===== src/rtl/pc_fetch_ctrl.sv =====
// PC sequencer and instruction-fetch controller.
// Picks the next PC (exception > ERET > branch), runs the imem request/ready
// handshake and holds one fetched instruction for decode.
//
// Handshake: imem_req is a request, imem_ready marks the cycle the memory
// returns data for the request it accepted. Once imem_req is raised without
// imem_ready, the transaction is "busy". imem_req then stays high and
// imem_addr stays stable until imem_ready arrives, whatever stall does.
module pc_fetch_ctrl #(
   parameter logic [31:0] RESET_PC   = 32'h0000_3000,
   parameter logic [31:0] EXC_VECTOR = 32'h0000_4180
) (
   input  logic        clk,
   input  logic        reset,
   input  logic        stall,
   input  logic        br_req,
   input  logic [31:0] br_target,
   input  logic        eret_req,
   input  logic [31:0] epc,
   input  logic        exc_req,
   output logic        imem_req,
   output logic [31:0] imem_addr,
   input  logic        imem_ready,
   input  logic [31:0] imem_rdata,
   output logic [31:0] pc,
   output logic        if_valid,
   output logic [31:0] if_instr,
   output logic [31:0] if_pc,
   output logic [31:0] if_pc4,
   output logic        addr_err
);

   typedef enum logic [1:0] {BOOT, FETCH, FLUSH} state_t;

   state_t      state, state_nx;
   logic [31:0] pc_nx, if_instr_nx, if_pc_nx, pend_target, pend_target_nx;
   logic        if_valid_nx, pend_exc, pend_exc_nx, busy, busy_nx;
   logic        redir, keep_pend;
   logic [31:0] target;

   // Next-state, request and redirect logic; every register holds by default.
   always_comb begin
      addr_err       = (pc[1:0] != 2'b00);
      imem_req       = ((state == FETCH) && !addr_err && (!if_valid || !stall))
                       || (state == FLUSH) || busy;
      redir          = exc_req || eret_req || br_req;
      target         = exc_req ? EXC_VECTOR : (eret_req ? epc : br_target);
      keep_pend      = 1'b0;
      state_nx       = state;
      pc_nx          = pc;
      if_valid_nx    = if_valid;
      if_instr_nx    = if_instr;
      if_pc_nx       = if_pc;
      pend_target_nx = pend_target;
      pend_exc_nx    = pend_exc;
      busy_nx        = imem_ready ? 1'b0 : (imem_req ? 1'b1 : busy);
      case (state)
         BOOT: begin
            state_nx = FETCH;
         end
         FETCH: begin
            if (redir) begin
               if_valid_nx = 1'b0;
               if (!imem_req || imem_ready) begin
                  pc_nx = target;
               end else begin
                  pend_target_nx = target;
                  pend_exc_nx    = exc_req;
                  state_nx       = FLUSH;
               end
            end else if (imem_req && imem_ready) begin
               if_instr_nx = imem_rdata;
               if_pc_nx    = pc;
               if_valid_nx = 1'b1;
               pc_nx       = pc + 32'd4;
            end else if (if_valid && !stall) begin
               if_valid_nx = 1'b0;
            end
         end
         FLUSH: begin
            if_valid_nx = 1'b0;
            // A pending exception target is never displaced by a plain redirect.
            keep_pend   = pend_exc && !exc_req;
            if (redir && !keep_pend) begin
               pend_target_nx = target;
               pend_exc_nx    = exc_req;
            end
            if (imem_ready) begin
               pc_nx    = pend_target_nx;
               state_nx = FETCH;
            end
         end
         default: begin
            state_nx = BOOT;
         end
      endcase
   end

   // State register with synchronous reset; reset drops any in-flight data.
   always_ff @(posedge clk) begin
      if (reset) begin
         state       <= BOOT;
         pc          <= RESET_PC;
         if_valid    <= 1'b0;
         if_instr    <= 32'h0;
         if_pc       <= RESET_PC;
         pend_target <= 32'h0;
         pend_exc    <= 1'b0;
         busy        <= 1'b0;
      end else begin
         state       <= state_nx;
         pc          <= pc_nx;
         if_valid    <= if_valid_nx;
         if_instr    <= if_instr_nx;
         if_pc       <= if_pc_nx;
         pend_target <= pend_target_nx;
         pend_exc    <= pend_exc_nx;
         busy        <= busy_nx;
      end
   end

   assign imem_addr = pc;
   assign if_pc4    = if_pc + 32'd4;

endmodule

===== config.mk =====
export PLATFORM = asap7
export DESIGN_NAME = pc_fetch_ctrl
export DESIGN_NICKNAME = d
export VERILOG_FILES = /design/src/rtl/pc_fetch_ctrl.sv
export SDC_FILE = /design/constraint.sdc
export NUM_CORES = 1
export LEC_CHECK = 0
export BUFFER_PORTS_ARGS = -buffer_cell BUFx2_ASAP7_75t_R
export CAP_MARGIN = 5
export CORE_MARGIN = 2
export CORE_UTILIZATION = 40
export CORNER = TC
export DETAILED_ROUTE_END_ITERATION = 10
export PLACE_DENSITY = 0.71
export SLEW_MARGIN = 20
export SYNTH_ARGS = -nofsm -noshare
export SYNTH_HDL_FRONTEND = slang
export SYNTH_SLANG_ARGS = --single-unit
export TNS_END_PERCENT = 10

===== constraint.sdc =====
# times in ps, capacitances in fF
create_clock -name clk -period 655 [get_ports clk]
set_input_delay 131 -clock clk [delete_from_list [all_inputs] [get_ports clk]]
set_output_delay 131 -clock clk [all_outputs]
set_load 5 [all_outputs]

== Yosys cells after proc, flatten, opt, wreduce, memory -nomap -nowiden ==
Index checks and enable logic that the tools add are counted.
Word-level totals
  output and inout port bits: 163
  bits of input ports: 103
  flip-flop bits (word level): 133
  word-level logic and storage cells: 71
Operators by class
  mux-type cells: 23
  add/subtract/negate cells: 2
  reduce and logical (&&, ||, !) cells: 28
  eq/ne operators: 9
  bitwise operators: 1
Operators with widths (number)
  $mux 32: 9
  $pmux 32 s2: 2
  $add 32x3->32 const B: 2
  $reduce_and 3->1: 3
  $reduce_and 4->1: 2
  $logic_and 1x1->1: 6
  $logic_not 1->1: 6
  $logic_or 1x1->1: 6
  $mux 1: 6
  $mux 2: 3
  $ne 2x2->1 const B: 3
  $ne 3x2->1 const B: 2
  $pmux 2 s3: 1
  $ne 4x2->1 const B: 1
  $pmux 1 s2: 2
  $reduce_bool 2->1: 2
  $eq 2x1->1 const B: 1
  $eq 2x2->1 const B: 1
  $logic_not 2->1: 1
  $ne 2x1->1 const B: 1
  $reduce_and 2->1: 1
  $reduce_or 2->1: 1
  $not 1->1: 1

== Longest topological paths before layout ==
Gate-level depths: netlist (run 1).
  depth in word-level cells: 11
  mapped depth: 9

== Least setup slack after synthesis (run 1) ==
No wires, ideal clock.
  path kind: flip-flop to output port
  start: register if_pc[2]
  end: output port if_pc4[31]
  cell stages (with the launch flop): 7
  path slack: 140.6 ps
  data required time: 524.0 ps
  data arrival time: 383.4 ps
  cell sequence: DFFHQNx1 > OR5x1 > OR4x1 > OR4x2 > OR3x1 > OR4x1 > XNOR2x1
Between the ends
  longest elaborated chain between the ends: 1
RTL lines
  from (decl): RTL line 28  | output logic [31:0] if_pc,
  from (signal assigned): RTL line 115  | if_pc <= if_pc_nx;
  $add 32x3->32: RTL line 123  | assign if_pc4 = if_pc + 32'd4;
  to (decl): RTL line 29  | output logic [31:0] if_pc4,
Every way passes these cells.

== Worst setup path after layout (run 1) ==
Ends and elaborated chain as after synthesis.

==> impl_metrics.prom, run 1 <==
# TYPE chip_impl_metric gauge
chip_impl_metric{name="critPathMaxFanout",unit=""} 6
chip_impl_metric{name="max-vdd-ir-drop",unit="mV"} 1.79
chip_impl_metric{name="fmaxAchievable",unit="GHz"} 1.62
chip_impl_info{name="worstPathCellList",value="OR5x1, OR4x1, OR4x2, OR3x1, OR4x1, XNOR2x1, BUFx2"} 1
chip_impl_info{name="critPathLaunchType",value="flop"} 1
chip_impl_metric{name="floorplan.io_pins",unit=""} 266
chip_impl_metric{name="gp_congestion",unit=""} 0.575
chip_impl_info{name="cts_tree",value="done"} 1
chip_impl_info{name="timing.critical_path.from",value="if_pc[2]$_SDFFE_PP0P_"} 1
chip_impl_info{name="layout_common_cells",value="BUFx2 (264), DFFHQNx1 (133), OR3x1 (131)"} 1
chip_impl_metric{name="wl_m2",unit="um"} 1390
chip_impl_info{name="critical_path.reg2reg.startpoint",value="state[0]$_SDFFE_PP0P_"} 1
chip_impl_metric{name="cts_h_tree_lvls",unit=""} 4
chip_impl_metric{name="grt_util_all_layers",unit="%"} 8.49
chip_impl_metric{name="antenna_cells",unit=""} 0
chip_impl_metric{name="cts_sinks",unit=""} 133
chip_impl_metric{name="slew_worst_pin",unit="ps"} 239
chip_impl_metric{name="path_clk_slew",unit="ps"} 17
chip_impl_metric{name="synth_seq_cells",unit=""} 133
chip_impl_metric{name="cts_resized",unit=""} 0
chip_impl_metric{name="relSlewSlack",unit="%"} 25.3
chip_impl_metric{name="leakagePower",unit="nW"} 145
chip_impl_metric{name="ant_nets",unit=""} 0
chip_impl_metric{name="worst_endpoint_data_arrival_time",unit="ps"} 486
chip_impl_metric{name="start_util",unit="%"} 40.9
chip_impl_metric{name="synth_cell_area",unit="sq um"} 124
chip_impl_metric{name="grt_pass1_vias",unit=""} 8922
chip_impl_metric{name="io_buffer_count",unit=""} 265
chip_impl_metric{name="finalNetCount",unit=""} 1348
chip_impl_metric{name="synth_nets",unit=""} 1165
chip_impl_metric{name="post_drt_wl_per_cell",unit="um"} 2.43
chip_impl_info{name="hold_class",value="reg -> reg"} 1
chip_impl_metric{name="clkLatencyLatePin",unit="ps"} 87
chip_impl_info{name="layout.cells.most_common",value="BUFx2"} 1
chip_impl_metric{name="flow.area_growth_from_synthesis",unit="%"} 18.3
chip_impl_metric{name="drtIter0Drc",unit=""} 230
chip_impl_info{name="status",value="finished, final reports clean"} 1
chip_impl_metric{name="synth_warnings",unit=""} 1
chip_impl_info{name="clock_tree.root_cell",value="BUFx4"} 1
chip_impl_metric{name="die_width",unit="um"} 21.6
chip_impl_metric{name="ys_async_sr_fraction",unit="%"} 0
chip_impl_metric{name="max-clock-path-buffers",unit=""} 2
chip_impl_metric{name="viasPerCell",unit=""} 7.39
chip_impl_info{name="path_common_cell",value="OR4x1"} 1
chip_impl_metric{name="power.density",unit="mW/mm^2"} 5470
chip_impl_metric{name="design.die.area",unit="sq um"} 466
chip_impl_info{name="dominant_synthesized_flop_cell",value="DFFHQNx1"} 1
chip_impl_metric{name="critical_path.n_buffers_inverters",unit=""} 1
chip_impl_metric{name="setup_viol_count_final",unit=""} 0
chip_impl_metric{name="routed_wirelength",unit="um"} 3370
chip_impl_metric{name="netlist_instances",unit=""} 1062
chip_impl_metric{name="cts-buffers-inserted",unit=""} 17
chip_impl_info{name="endpoint_kind",value="primary output"} 1
chip_impl_info{name="grt_setup_unrepaired",value="false"} 1
chip_impl_metric{name="post-route-drc-count",unit=""} 0
chip_impl_metric{name="dr.pass1.iters",unit=""} 4
chip_impl_metric{name="timing.critical_path.slowest_cell_delay",unit="ps"} 71
chip_impl_metric{name="m4_length",unit="um"} 425
chip_impl_metric{name="syn_area_per_cell",unit="sq um"} 0.117
chip_impl_metric{name="grt_max_degree",unit=""} 78
chip_impl_metric{name="fin_hold_ws",unit="ps"} 60.8
chip_impl_metric{name="synthDistinctLibCells",unit=""} 30
chip_impl_info{name="hold_path.startpoint",value="pend_target[23]$_SDFFE_PP0P_"} 1
chip_impl_metric{name="clock_skew",unit="ps"} 6.81
chip_impl_metric{name="finalHoldViolations",unit=""} 0
chip_impl_metric{name="maxSlewViolCount",unit=""} 0
chip_impl_metric{name="chip_height",unit="um"} 21.6
chip_impl_info{name="cp_slowest_cell",value="DFFHQNx1"} 1
chip_impl_metric{name="routed-wl-m3",unit="um"} 1370
chip_impl_info{name="timing.critical_path.max_delay_family",value="simple AND/OR/NAND/NOR gates"} 1
chip_impl_metric{name="synth.yosys.seq_area_share",unit="%"} 31.3
chip_impl_metric{name="final_min_period_over_clock_period",unit="%"} 94.2
chip_impl_metric{name="cap_violations",unit=""} 0
chip_impl_metric{name="post-cts-setup-buffers",unit=""} 0
chip_impl_metric{name="core_area",unit="sq um"} 302
chip_impl_metric{name="period_needed",unit="ps"} 617
chip_impl_metric{name="drive_above_1_share",unit="%"} 44.1
chip_impl_metric{name="setup_total_negative_slack",unit="ps"} 0
chip_impl_metric{name="vias",unit=""} 10200
chip_impl_metric{name="fp_rows",unit=""} 64
chip_impl_metric{name="globalRoute.totalOverflow",unit=""} 0
chip_impl_metric{name="grt_pass1_wl",unit="um"} 5060
chip_impl_info{name="setup.worst_path.class",value="reg -> out"} 1
chip_impl_metric{name="cp_data_required_time",unit="ps"} 524
chip_impl_metric{name="dp_hpwl",unit="um"} 2570
chip_impl_metric{name="cts.hold.buffers_added",unit=""} 0
==> where the power goes <==
group	internal [mW]	total, mW	switching, mW
clock network	0.187	0.298	0.111
registers	0.270	0.290	0.0200
logic	0.0808	0.213	0.132
total	0.538	0.801	0.263
==> metal layers <==
layer,up-vias,global-route usage [%],share of wire (%)
M1,3993,-,-
M2,5388,20.9,41
M3,695,14.2,41
M4,161,3.74,13
M5,2,2.95,5.4
M6,0,0,0
M7,-,0,0
==> worst paths after layout <==
| kind | slack, ps | cells after the start | to |
|---|---|---|---|
| setup / recovery | 38 | 7 | if_pc4[31] |
| hold reg to reg | 61 | 2 | pend_target[23]$_SDFFE_PP0P_ |
| hold / removal | 61 | 2 | pend_target[23]$_SDFFE_PP0P_ |
| setup reg to reg | 240 | 7 | if_instr[24]$_SDFFE_PP0P_ |
==> tightest hold or removal path, cell delays in order (launching register included) <==
cell      delay, ps
DFFHQNx1         51
OR3x1            17
NAND2x1           7
==> kinds of logic (layout without fill, tap and decap cells) <==
group                     count (synthesis)  in the layout  synth area share [%]
and+or+nand+nor                         406            406                  29.7
AOI/OAI and AO/OA                       265            265                  24.7
buffers and inverters                   232            428                  10.9
DFF                                     133            133                  31.3
xor gates and xnor gates                 26             26                  3.39
==> metrics by stage <==
step / instance area, sq um / setup WS [ps] / power [mW] / util, % / instances
detailed placement: 140 / 127 / 0.512 / 46.2 / 1354
global placement: 139 / 133 / 0.511 / 46.1 / 1352
global route: 146 / 18.8 / 0.823 / 48.4 / 1386
floorplan: 124 / 141 / 0.468 / - / 1062
finish: 146 / 37.9 / 0.801 / 48.4 / 1386
CTS: 146 / 32.7 / 0.805 / 48.4 / 1386
==> Yosys cell counts (all sizes together), types with 24 or more instances <==
cell type,number,area share [%]
NAND2,95,6.7
XNOR2,25,3.3
BUF,115,6.8
INV,117,4.1
DFFHQN,133,31
OA211,93,8.8
OR3,131,9.3
AOI21,41,3.9
OAI21,24,2.3
OR2,53,3.7
OR4,41,3.4
AND2,44,3.1
AO21,61,4.3
==> final cells by class <==
| class | instances | area [sq um] |
|---|---|---|
| clock buffer | 25 | 5.61 |
| clock inverter | 7 | 0.962 |
| fill | 1621 | 156 |
| inverter | 117 | 5.13 |
| multi-input combinational | 697 | 71.4 |
| sequential | 133 | 38.8 |
| tap | 128 | 3.73 |
| timing repair buffer | 279 | 20.7 |
==> registers in the layout (all words and copies together), names as in the netlist <==
signal	cells
if_valid	1
imem_addr	32
if_instr	32
pend_exc	1
busy	1
state	2
pend_target	32
if_pc	32
Note: power is estimated with default switching activity, not from simulation.
==> run 2: changes to the inputs <==
- clock period: 655 -> 639 ps (I/O delays scaled with it)
==> run 2 against run 1 <==
Critical path depth did not move. Clock-buffer cell count fell by 1. Routed wire length rose by 0.47%. Critical endpoint unchanged. Total power rose by 2.5%.
==> impl_metrics.prom, run 2 (synthesis gave the netlist of run 1 again) <==
# TYPE chip_impl_metric gauge
chip_impl_info{name="status",value="finished, final reports clean"} 1
chip_impl_info{name="timing.critical_path.from",value="if_pc[2]$_SDFFE_PP0P_"} 1
chip_impl_metric{name="relSlewSlack",unit="%"} 31.9
chip_impl_metric{name="pwr-share-seq",unit="%"} 36.2
chip_impl_metric{name="cts-buffers-inserted",unit=""} 17
chip_impl_metric{name="vias",unit=""} 10300
chip_impl_info{name="grt_setup_unrepaired",value="false"} 1
chip_impl_metric{name="io_buffer_count",unit=""} 265
chip_impl_metric{name="fp_rows",unit=""} 64
chip_impl_metric{name="maxSlewViolCount",unit=""} 0
chip_impl_info{name="critical_path.reg2reg.startpoint",value="state[0]$_SDFFE_PP0P_"} 1
chip_impl_metric{name="power_frac_clock",unit="%"} 37.0
chip_impl_metric{name="p_total",unit="mW"} 0.821
chip_impl_info{name="layout.cells.most_common",value="BUFx2"} 1
chip_impl_metric{name="gp_congestion",unit=""} 0.583
chip_impl_metric{name="dp_hpwl",unit="um"} 2560
chip_impl_metric{name="finalHoldViolations",unit=""} 0
chip_impl_metric{name="clkLatencyLatePin",unit="ps"} 86
chip_impl_metric{name="routed_wirelength",unit="um"} 3390
chip_impl_metric{name="finalNetCount",unit=""} 1346
chip_impl_metric{name="flow.area_growth_from_synthesis",unit="%"} 18.4
chip_impl_metric{name="post-cts-setup-buffers",unit=""} 0
chip_impl_metric{name="clock_skew",unit="ps"} 6.22
chip_impl_metric{name="reg2regPathDepth",unit=""} 7
chip_impl_metric{name="grt_pass1_wl",unit="um"} 5000
chip_impl_metric{name="max-vdd-ir-drop",unit="mV"} 2.07
chip_impl_info{name="setup.worst_path.class",value="reg -> out"} 1
chip_impl_metric{name="cts_sinks",unit=""} 133
chip_impl_metric{name="cp_data_required_time",unit="ps"} 511
chip_impl_metric{name="cts_resized",unit=""} 0
chip_impl_metric{name="critPathMaxFanout",unit=""} 6
chip_impl_metric{name="drive_above_1_share",unit="%"} 44.0
chip_impl_metric{name="chip_height",unit="um"} 21.6
chip_impl_info{name="endpoint_of_the_worst_setup_timing_path",value="if_pc4[31]"} 1
chip_impl_metric{name="slew_worst_pin",unit="ps"} 218
chip_impl_metric{name="fillCellCount",unit=""} 1645
chip_impl_metric{name="finish.instance_area",unit="sq um"} 147
chip_impl_info{name="critPathLaunchType",value="flop"} 1
chip_impl_metric{name="regToRegSetupSlack",unit="ps"} 243
chip_impl_metric{name="leakagePower",unit="nW"} 145
chip_impl_metric{name="antenna_cells",unit=""} 0
chip_impl_metric{name="cap_violations",unit=""} 0
chip_impl_metric{name="drtIter0Drc",unit=""} 222
chip_impl_metric{name="path_clk_slew",unit="ps"} 18
chip_impl_metric{name="sw_frac_of_total",unit="%"} 32.9
chip_impl_metric{name="dr.pass1.iters",unit=""} 4
chip_impl_metric{name="die_width",unit="um"} 21.6
chip_impl_metric{name="floorplan.io_pins",unit=""} 266
chip_impl_info{name="endpoint_kind",value="primary output"} 1
chip_impl_metric{name="final_min_period_over_clock_period",unit="%"} 96.1
chip_impl_info{name="layout_common_cells",value="BUFx2 (265), DFFHQNx1 (133), OR3x1 (131)"} 1
chip_impl_metric{name="share_comb_of_total_power",unit="%"} 26.7
chip_impl_metric{name="grt_util_all_layers",unit="%"} 8.39
chip_impl_metric{name="setup_viol_count_final",unit=""} 0
chip_impl_info{name="hold_class",value="reg -> reg"} 1
chip_impl_metric{name="core_area",unit="sq um"} 302
chip_impl_info{name="r2r-end",value="if_instr[3]$_SDFFE_PP0P_"} 1
chip_impl_info{name="clock_tree.root_cell",value="BUFx4"} 1
chip_impl_metric{name="design.die.area",unit="sq um"} 466
chip_impl_metric{name="setup_total_negative_slack",unit="ps"} 0
chip_impl_metric{name="worst_endpoint_data_arrival_time",unit="ps"} 486
chip_impl_metric{name="viasPerCell",unit=""} 7.43
chip_impl_metric{name="net_load_switching_power",unit="mW"} 0.270
chip_impl_metric{name="post_drt_wl_per_cell",unit="um"} 2.45
chip_impl_metric{name="cts_h_tree_lvls",unit=""} 4
chip_impl_metric{name="post_layout_nonfiller_instances",unit=""} 1384
chip_impl_metric{name="period_needed",unit="ps"} 614
chip_impl_metric{name="fmaxAchievable",unit="GHz"} 1.63
chip_impl_metric{name="post-route-drc-count",unit=""} 0
chip_impl_metric{name="start_util",unit="%"} 40.9
chip_impl_metric{name="grt_pass1_vias",unit=""} 8802
chip_impl_metric{name="grt_max_degree",unit=""} 93
chip_impl_metric{name="globalRoute.totalOverflow",unit=""} 0
chip_impl_metric{name="ant_nets",unit=""} 0
chip_impl_metric{name="power.density",unit="mW/mm^2"} 5600
chip_impl_metric{name="placed_area",unit="sq um"} 139
chip_impl_metric{name="internal_power",unit="mW"} 0.550
chip_impl_metric{name="dp.cells",unit=""} 1350
chip_impl_metric{name="cts.hold.buffers_added",unit=""} 0
chip_impl_info{name="cts_tree",value="done"} 1
chip_impl_metric{name="max-clock-path-buffers",unit=""} 2
-- run 2: worst min path at each step --
stage	slack [ps]	endpoint	from	depth (start not counted)
2_1_floorplan	59	pend_target[23]$_SDFFE_PP0P_	pend_target[23]$_SDFFE_PP0P_	2
3_3_place_gp	60	pend_target[28]$_SDFFE_PP0P_	pend_target[28]$_SDFFE_PP0P_	2
3_5_place_dp	60	pend_target[24]$_SDFFE_PP0P_	pend_target[24]$_SDFFE_PP0P_	2
4_1_cts	61	pend_target[24]$_SDFFE_PP0P_	pend_target[24]$_SDFFE_PP0P_	2
5_1_grt	62	pend_target[12]$_SDFFE_PP0P_	pend_target[12]$_SDFFE_PP0P_	2
6_report	61	pend_target[24]$_SDFFE_PP0P_	pend_target[24]$_SDFFE_PP0P_	2
-- run 2: power by group through the flow --
stage	combinational, mW	clock [mW]	sequential, mW
4_1_cts	0.220	0.306	0.297
3_3_place_gp	0.219	0	0.305
6_report	0.219	0.304	0.297
2_1_floorplan	0.179	0	0.301
3_5_place_dp	0.219	0	0.306
5_1_grt	0.230	0.314	0.298
-- run 2: per-layer routing --
layer,routed length [um],up-vias,global-route usage [%]
M3,1400,732,14.3
M6,0,0,0
M5,172,2,2.73
M7,0,-,0
M1,-,3988,-
M4,419,168,3.54
M2,1390,5388,20.7
-- run 2: metrics by stage --
stage | hold slack [ps] | setup slack [ps] | utilization, %
global placement | 60.4 | 120 | 46.1
finish | 60.7 | 24.9 | 48.5
floorplan | 59.1 | 128 | -
detailed placement | 60.4 | 114 | 46.1
CTS | 61.0 | 21.0 | 48.3
global route | 62.2 | 8.46 | 48.5
-- run 2: layout make-up --
class,count,area [sq um],share of cell area [%]
multi-input combinational,697,71.4,48.8
sequential,133,38.8,26.5
timing repair buffer,277,20.9,14.3
clock buffer,24,5.51,3.76
inverter,117,5.13,3.50
tap,128,3.73,2.55
clock inverter,8,1.02,0.697
-- run 2: critical path, cell delays in order (launching register included) --
cell	delay [ps]
DFFHQNx1	71
OR5x1	64
OR4x1	58
OR4x2	61
OR3x1	46
OR4x1	47
XNOR2x1	22
BUFx2	28
==> run 3: changes to the inputs <==
- CORE_UTILIZATION: 40 -> 50
- PLACE_DENSITY: 0.71 -> 0.77
==> run 3 against run 2 <==
Non-clock buffer count did not move. Critical path depth stayed put. Global-route usage increased by 1.2 points. Setup slack got worse by 0.38 ps. Die area is 16% lower. Cell count shrank 1.0%. Sequential share of layout area rose by 0.14 points. Fmax about the same. Clock skew fell by 0.27 ps. Sequential power about the same. Total power shrank 1.8%. Routed wire length shrank 4.3%. Critical path type unchanged.
==> impl_metrics.prom, run 3 (synthesis gave the netlist of run 1 again) <==
# TYPE chip_impl_metric gauge
chip_impl_metric{name="gp_congestion",unit=""} 0.560
chip_impl_info{name="layout_common_cells",value="BUFx2 (264), DFFHQNx1 (133), OR3x1 (131)"} 1
chip_impl_metric{name="clock_skew",unit="ps"} 5.95
chip_impl_metric{name="share_comb_of_total_power",unit="%"} 27.2
chip_impl_metric{name="finalHoldViolations",unit=""} 0
chip_impl_metric{name="power_frac_clock",unit="%"} 35.9
chip_impl_metric{name="post-cts-setup-buffers",unit=""} 0
chip_impl_info{name="endpoint_of_the_worst_setup_timing_path",value="if_pc4[31]"} 1
chip_impl_metric{name="fillCellCount",unit=""} 1341
chip_impl_metric{name="pwr-share-seq",unit="%"} 36.9
chip_impl_info{name="cp_slowest_cell",value="DFFHQNx1"} 1
chip_impl_info{name="grt_setup_unrepaired",value="false"} 1
chip_impl_info{name="path_common_cell",value="OR4x1"} 1
chip_impl_metric{name="cts_h_tree_lvls",unit=""} 4
chip_impl_metric{name="relSlewSlack",unit="%"} 26.3
chip_impl_metric{name="io_buffer_count",unit=""} 265
chip_impl_metric{name="setup_viol_count_final",unit=""} 0
chip_impl_info{name="layout.cells.most_common",value="BUFx2"} 1
chip_impl_metric{name="power.density",unit="mW/mm^2"} 5530
chip_impl_info{name="worstPathCellList",value="OR5x1, OR4x1, OR4x2, OR3x1, OR4x1, XNOR2x1, BUFx2"} 1
chip_impl_metric{name="cts_sinks",unit=""} 133
chip_impl_metric{name="sw_frac_of_total",unit="%"} 33.3
chip_impl_metric{name="maxSlewViolCount",unit=""} 0
chip_impl_metric{name="dp_hpwl",unit="um"} 2430
chip_impl_info{name="cts_tree",value="done"} 1
chip_impl_metric{name="max-clock-path-buffers",unit=""} 2
chip_impl_metric{name="slew_worst_pin",unit="ps"} 236
chip_impl_metric{name="fp_rows",unit=""} 57
chip_impl_metric{name="dr.pass1.iters",unit=""} 4
chip_impl_metric{name="viasPerCell",unit=""} 7.45
chip_impl_metric{name="flow.area_growth_from_synthesis",unit="%"} 17.8
chip_impl_metric{name="net_load_switching_power",unit="mW"} 0.268
chip_impl_metric{name="setup_total_negative_slack",unit="ps"} 0
chip_impl_metric{name="ant_nets",unit=""} 0
chip_impl_info{name="clock_tree.root_cell",value="BUFx4"} 1
chip_impl_metric{name="fmaxAchievable",unit="GHz"} 1.63
chip_impl_info{name="r2r-end",value="if_pc[23]$_SDFFE_PP0P_"} 1
chip_impl_metric{name="grt_util_all_layers",unit="%"} 9.62
chip_impl_metric{name="cts_resized",unit=""} 0
chip_impl_metric{name="cp_data_required_time",unit="ps"} 511
chip_impl_metric{name="internal_power",unit="mW"} 0.538
chip_impl_metric{name="routed-wl-m3",unit="um"} 1390
chip_impl_info{name="status",value="finished, final reports clean"} 1
chip_impl_metric{name="core_area",unit="sq um"} 241
chip_impl_metric{name="path_clk_slew",unit="ps"} 17
chip_impl_metric{name="regToRegSetupSlack",unit="ps"} 247
chip_impl_metric{name="wl_m2",unit="um"} 1270
chip_impl_metric{name="die_width",unit="um"} 19.7
chip_impl_info{name="critPathLaunchType",value="flop"} 1
chip_impl_metric{name="start_util",unit="%"} 51.3
chip_impl_metric{name="critPathMaxFanout",unit=""} 6
chip_impl_metric{name="globalRoute.totalOverflow",unit=""} 0
chip_impl_metric{name="drive_above_1_share",unit="%"} 44.0
chip_impl_metric{name="antenna_cells",unit=""} 0
chip_impl_metric{name="cap_violations",unit=""} 0
chip_impl_info{name="endpoint_kind",value="primary output"} 1
chip_impl_metric{name="fin_hold_ws",unit="ps"} 61.0
chip_impl_metric{name="grt_pass1_vias",unit=""} 8997
chip_impl_info{name="timing.critical_path.from",value="if_pc[2]$_SDFFE_PP0P_"} 1
chip_impl_metric{name="post-route-drc-count",unit=""} 0
chip_impl_metric{name="grt_max_degree",unit=""} 93
chip_impl_metric{name="worst_endpoint_data_arrival_time",unit="ps"} 487
chip_impl_metric{name="leakagePower",unit="nW"} 144
chip_impl_metric{name="finalNetCount",unit=""} 1346
chip_impl_metric{name="period_needed",unit="ps"} 614
chip_impl_metric{name="chip_height",unit="um"} 19.7
chip_impl_metric{name="timing.critical_path.slowest_cell_delay",unit="ps"} 72
chip_impl_info{name="setup.worst_path.class",value="reg -> out"} 1
chip_impl_metric{name="drtIter0Drc",unit=""} 314
chip_impl_metric{name="vias",unit=""} 10200
chip_impl_metric{name="m4_length",unit="um"} 428
chip_impl_metric{name="clkLatencyLatePin",unit="ps"} 85
chip_impl_info{name="hold_class",value="reg -> reg"} 1
chip_impl_info{name="critical_path.reg2reg.startpoint",value="state[0]$_SDFFE_PP0P_"} 1
chip_impl_metric{name="routed_wirelength",unit="um"} 3240
chip_impl_metric{name="grt_pass1_wl",unit="um"} 4880
chip_impl_metric{name="floorplan.io_pins",unit=""} 266
chip_impl_metric{name="cts-buffers-inserted",unit=""} 17
chip_impl_metric{name="final_min_period_over_clock_period",unit="%"} 96.2
chip_impl_metric{name="max-vdd-ir-drop",unit="mV"} 2.45
chip_impl_metric{name="post_drt_wl_per_cell",unit="um"} 2.37
chip_impl_metric{name="reg2regPathDepth",unit=""} 8
chip_impl_metric{name="cts.hold.buffers_added",unit=""} 0
chip_impl_metric{name="design.die.area",unit="sq um"} 389
-- run 3: changes by cell type in the layout (fill, tap and decap cells not counted) --
cell and delta:
BUFx12f +1, INVx6 -1, BUFx10 +1, BUFx16f -1
BUFx4f -1, INVx3 +3, BUFx2 -1, BUFx24 -1
-- run 3: layout make-up --
class | count | area [sq um] | share of cell area [%]
Sequential cell | 133 | 38.8 | 26.6
Timing Repair Buffer | 277 | 20.8 | 14.3
Tap cell | 114 | 3.32 | 2.28
Clock buffer | 22 | 5.09 | 3.49
Multi-Input combinational cell | 697 | 71.4 | 49.0
Inverter | 117 | 5.13 | 3.52
Clock inverter | 10 | 1.12 | 0.770
-- run 3: how the worst min path moves through the flow --
stage                                             from                            to  slack [ps]  depth (start not counted)
after global placement    pend_target[22]$_SDFFE_PP0P_  pend_target[22]$_SDFFE_PP0P_          61                          2
after global routing      pend_target[12]$_SDFFE_PP0P_  pend_target[12]$_SDFFE_PP0P_          63                          2
after detailed placement  pend_target[27]$_SDFFE_PP0P_  pend_target[27]$_SDFFE_PP0P_          61                          2
after CTS                 pend_target[28]$_SDFFE_PP0P_  pend_target[28]$_SDFFE_PP0P_          61                          2
final                     pend_target[28]$_SDFFE_PP0P_  pend_target[28]$_SDFFE_PP0P_          61                          2
after floorplan           pend_target[23]$_SDFFE_PP0P_  pend_target[23]$_SDFFE_PP0P_          59                          2
-- run 3: power by group through the flow --
stage	clock network (mW)	registers [mW]	logic (mW)
6_report	0.290	0.298	0.219
5_1_grt	0.299	0.298	0.228
4_1_cts	0.290	0.297	0.219
3_5_place_dp	0	0.305	0.218
2_1_floorplan	0	0.301	0.179
3_3_place_gp	0	0.305	0.217
-- run 3: per-stage QoR --
| stage | worst slack, ps | power, mW | cell area [sq um] | instances | util (%) |
|---|---|---|---|---|---|
| after floorplan | 128 | 0.480 | 124 | 1062 | - |
| after global placement | 121 | 0.522 | 139 | 1336 | 57.7 |
| after detailed placement | 116 | 0.524 | 139 | 1336 | 57.7 |
| after CTS | 23.3 | 0.807 | 145 | 1368 | 60.2 |
| after global routing | 7.35 | 0.826 | 146 | 1370 | 60.5 |
| final | 24.6 | 0.806 | 146 | 1370 | 60.5 |
-- run 3: routing by layer --
metal,GRT usage [%],share of wire [%],vias up
M7,0,0,-
M6,0,0,0
M5,2.78,4.5,0
M4,4.12,13,147
M3,17.1,43,742
M2,23.3,39,5325
M1,-,-,3988
-- run 3: critical path: cells and delay by family, from the launching register on --
kind,cells,cell delay [ps]
simple gates,5,276
flops,1,72
buf+inv,1,28
xor+xnor,1,23
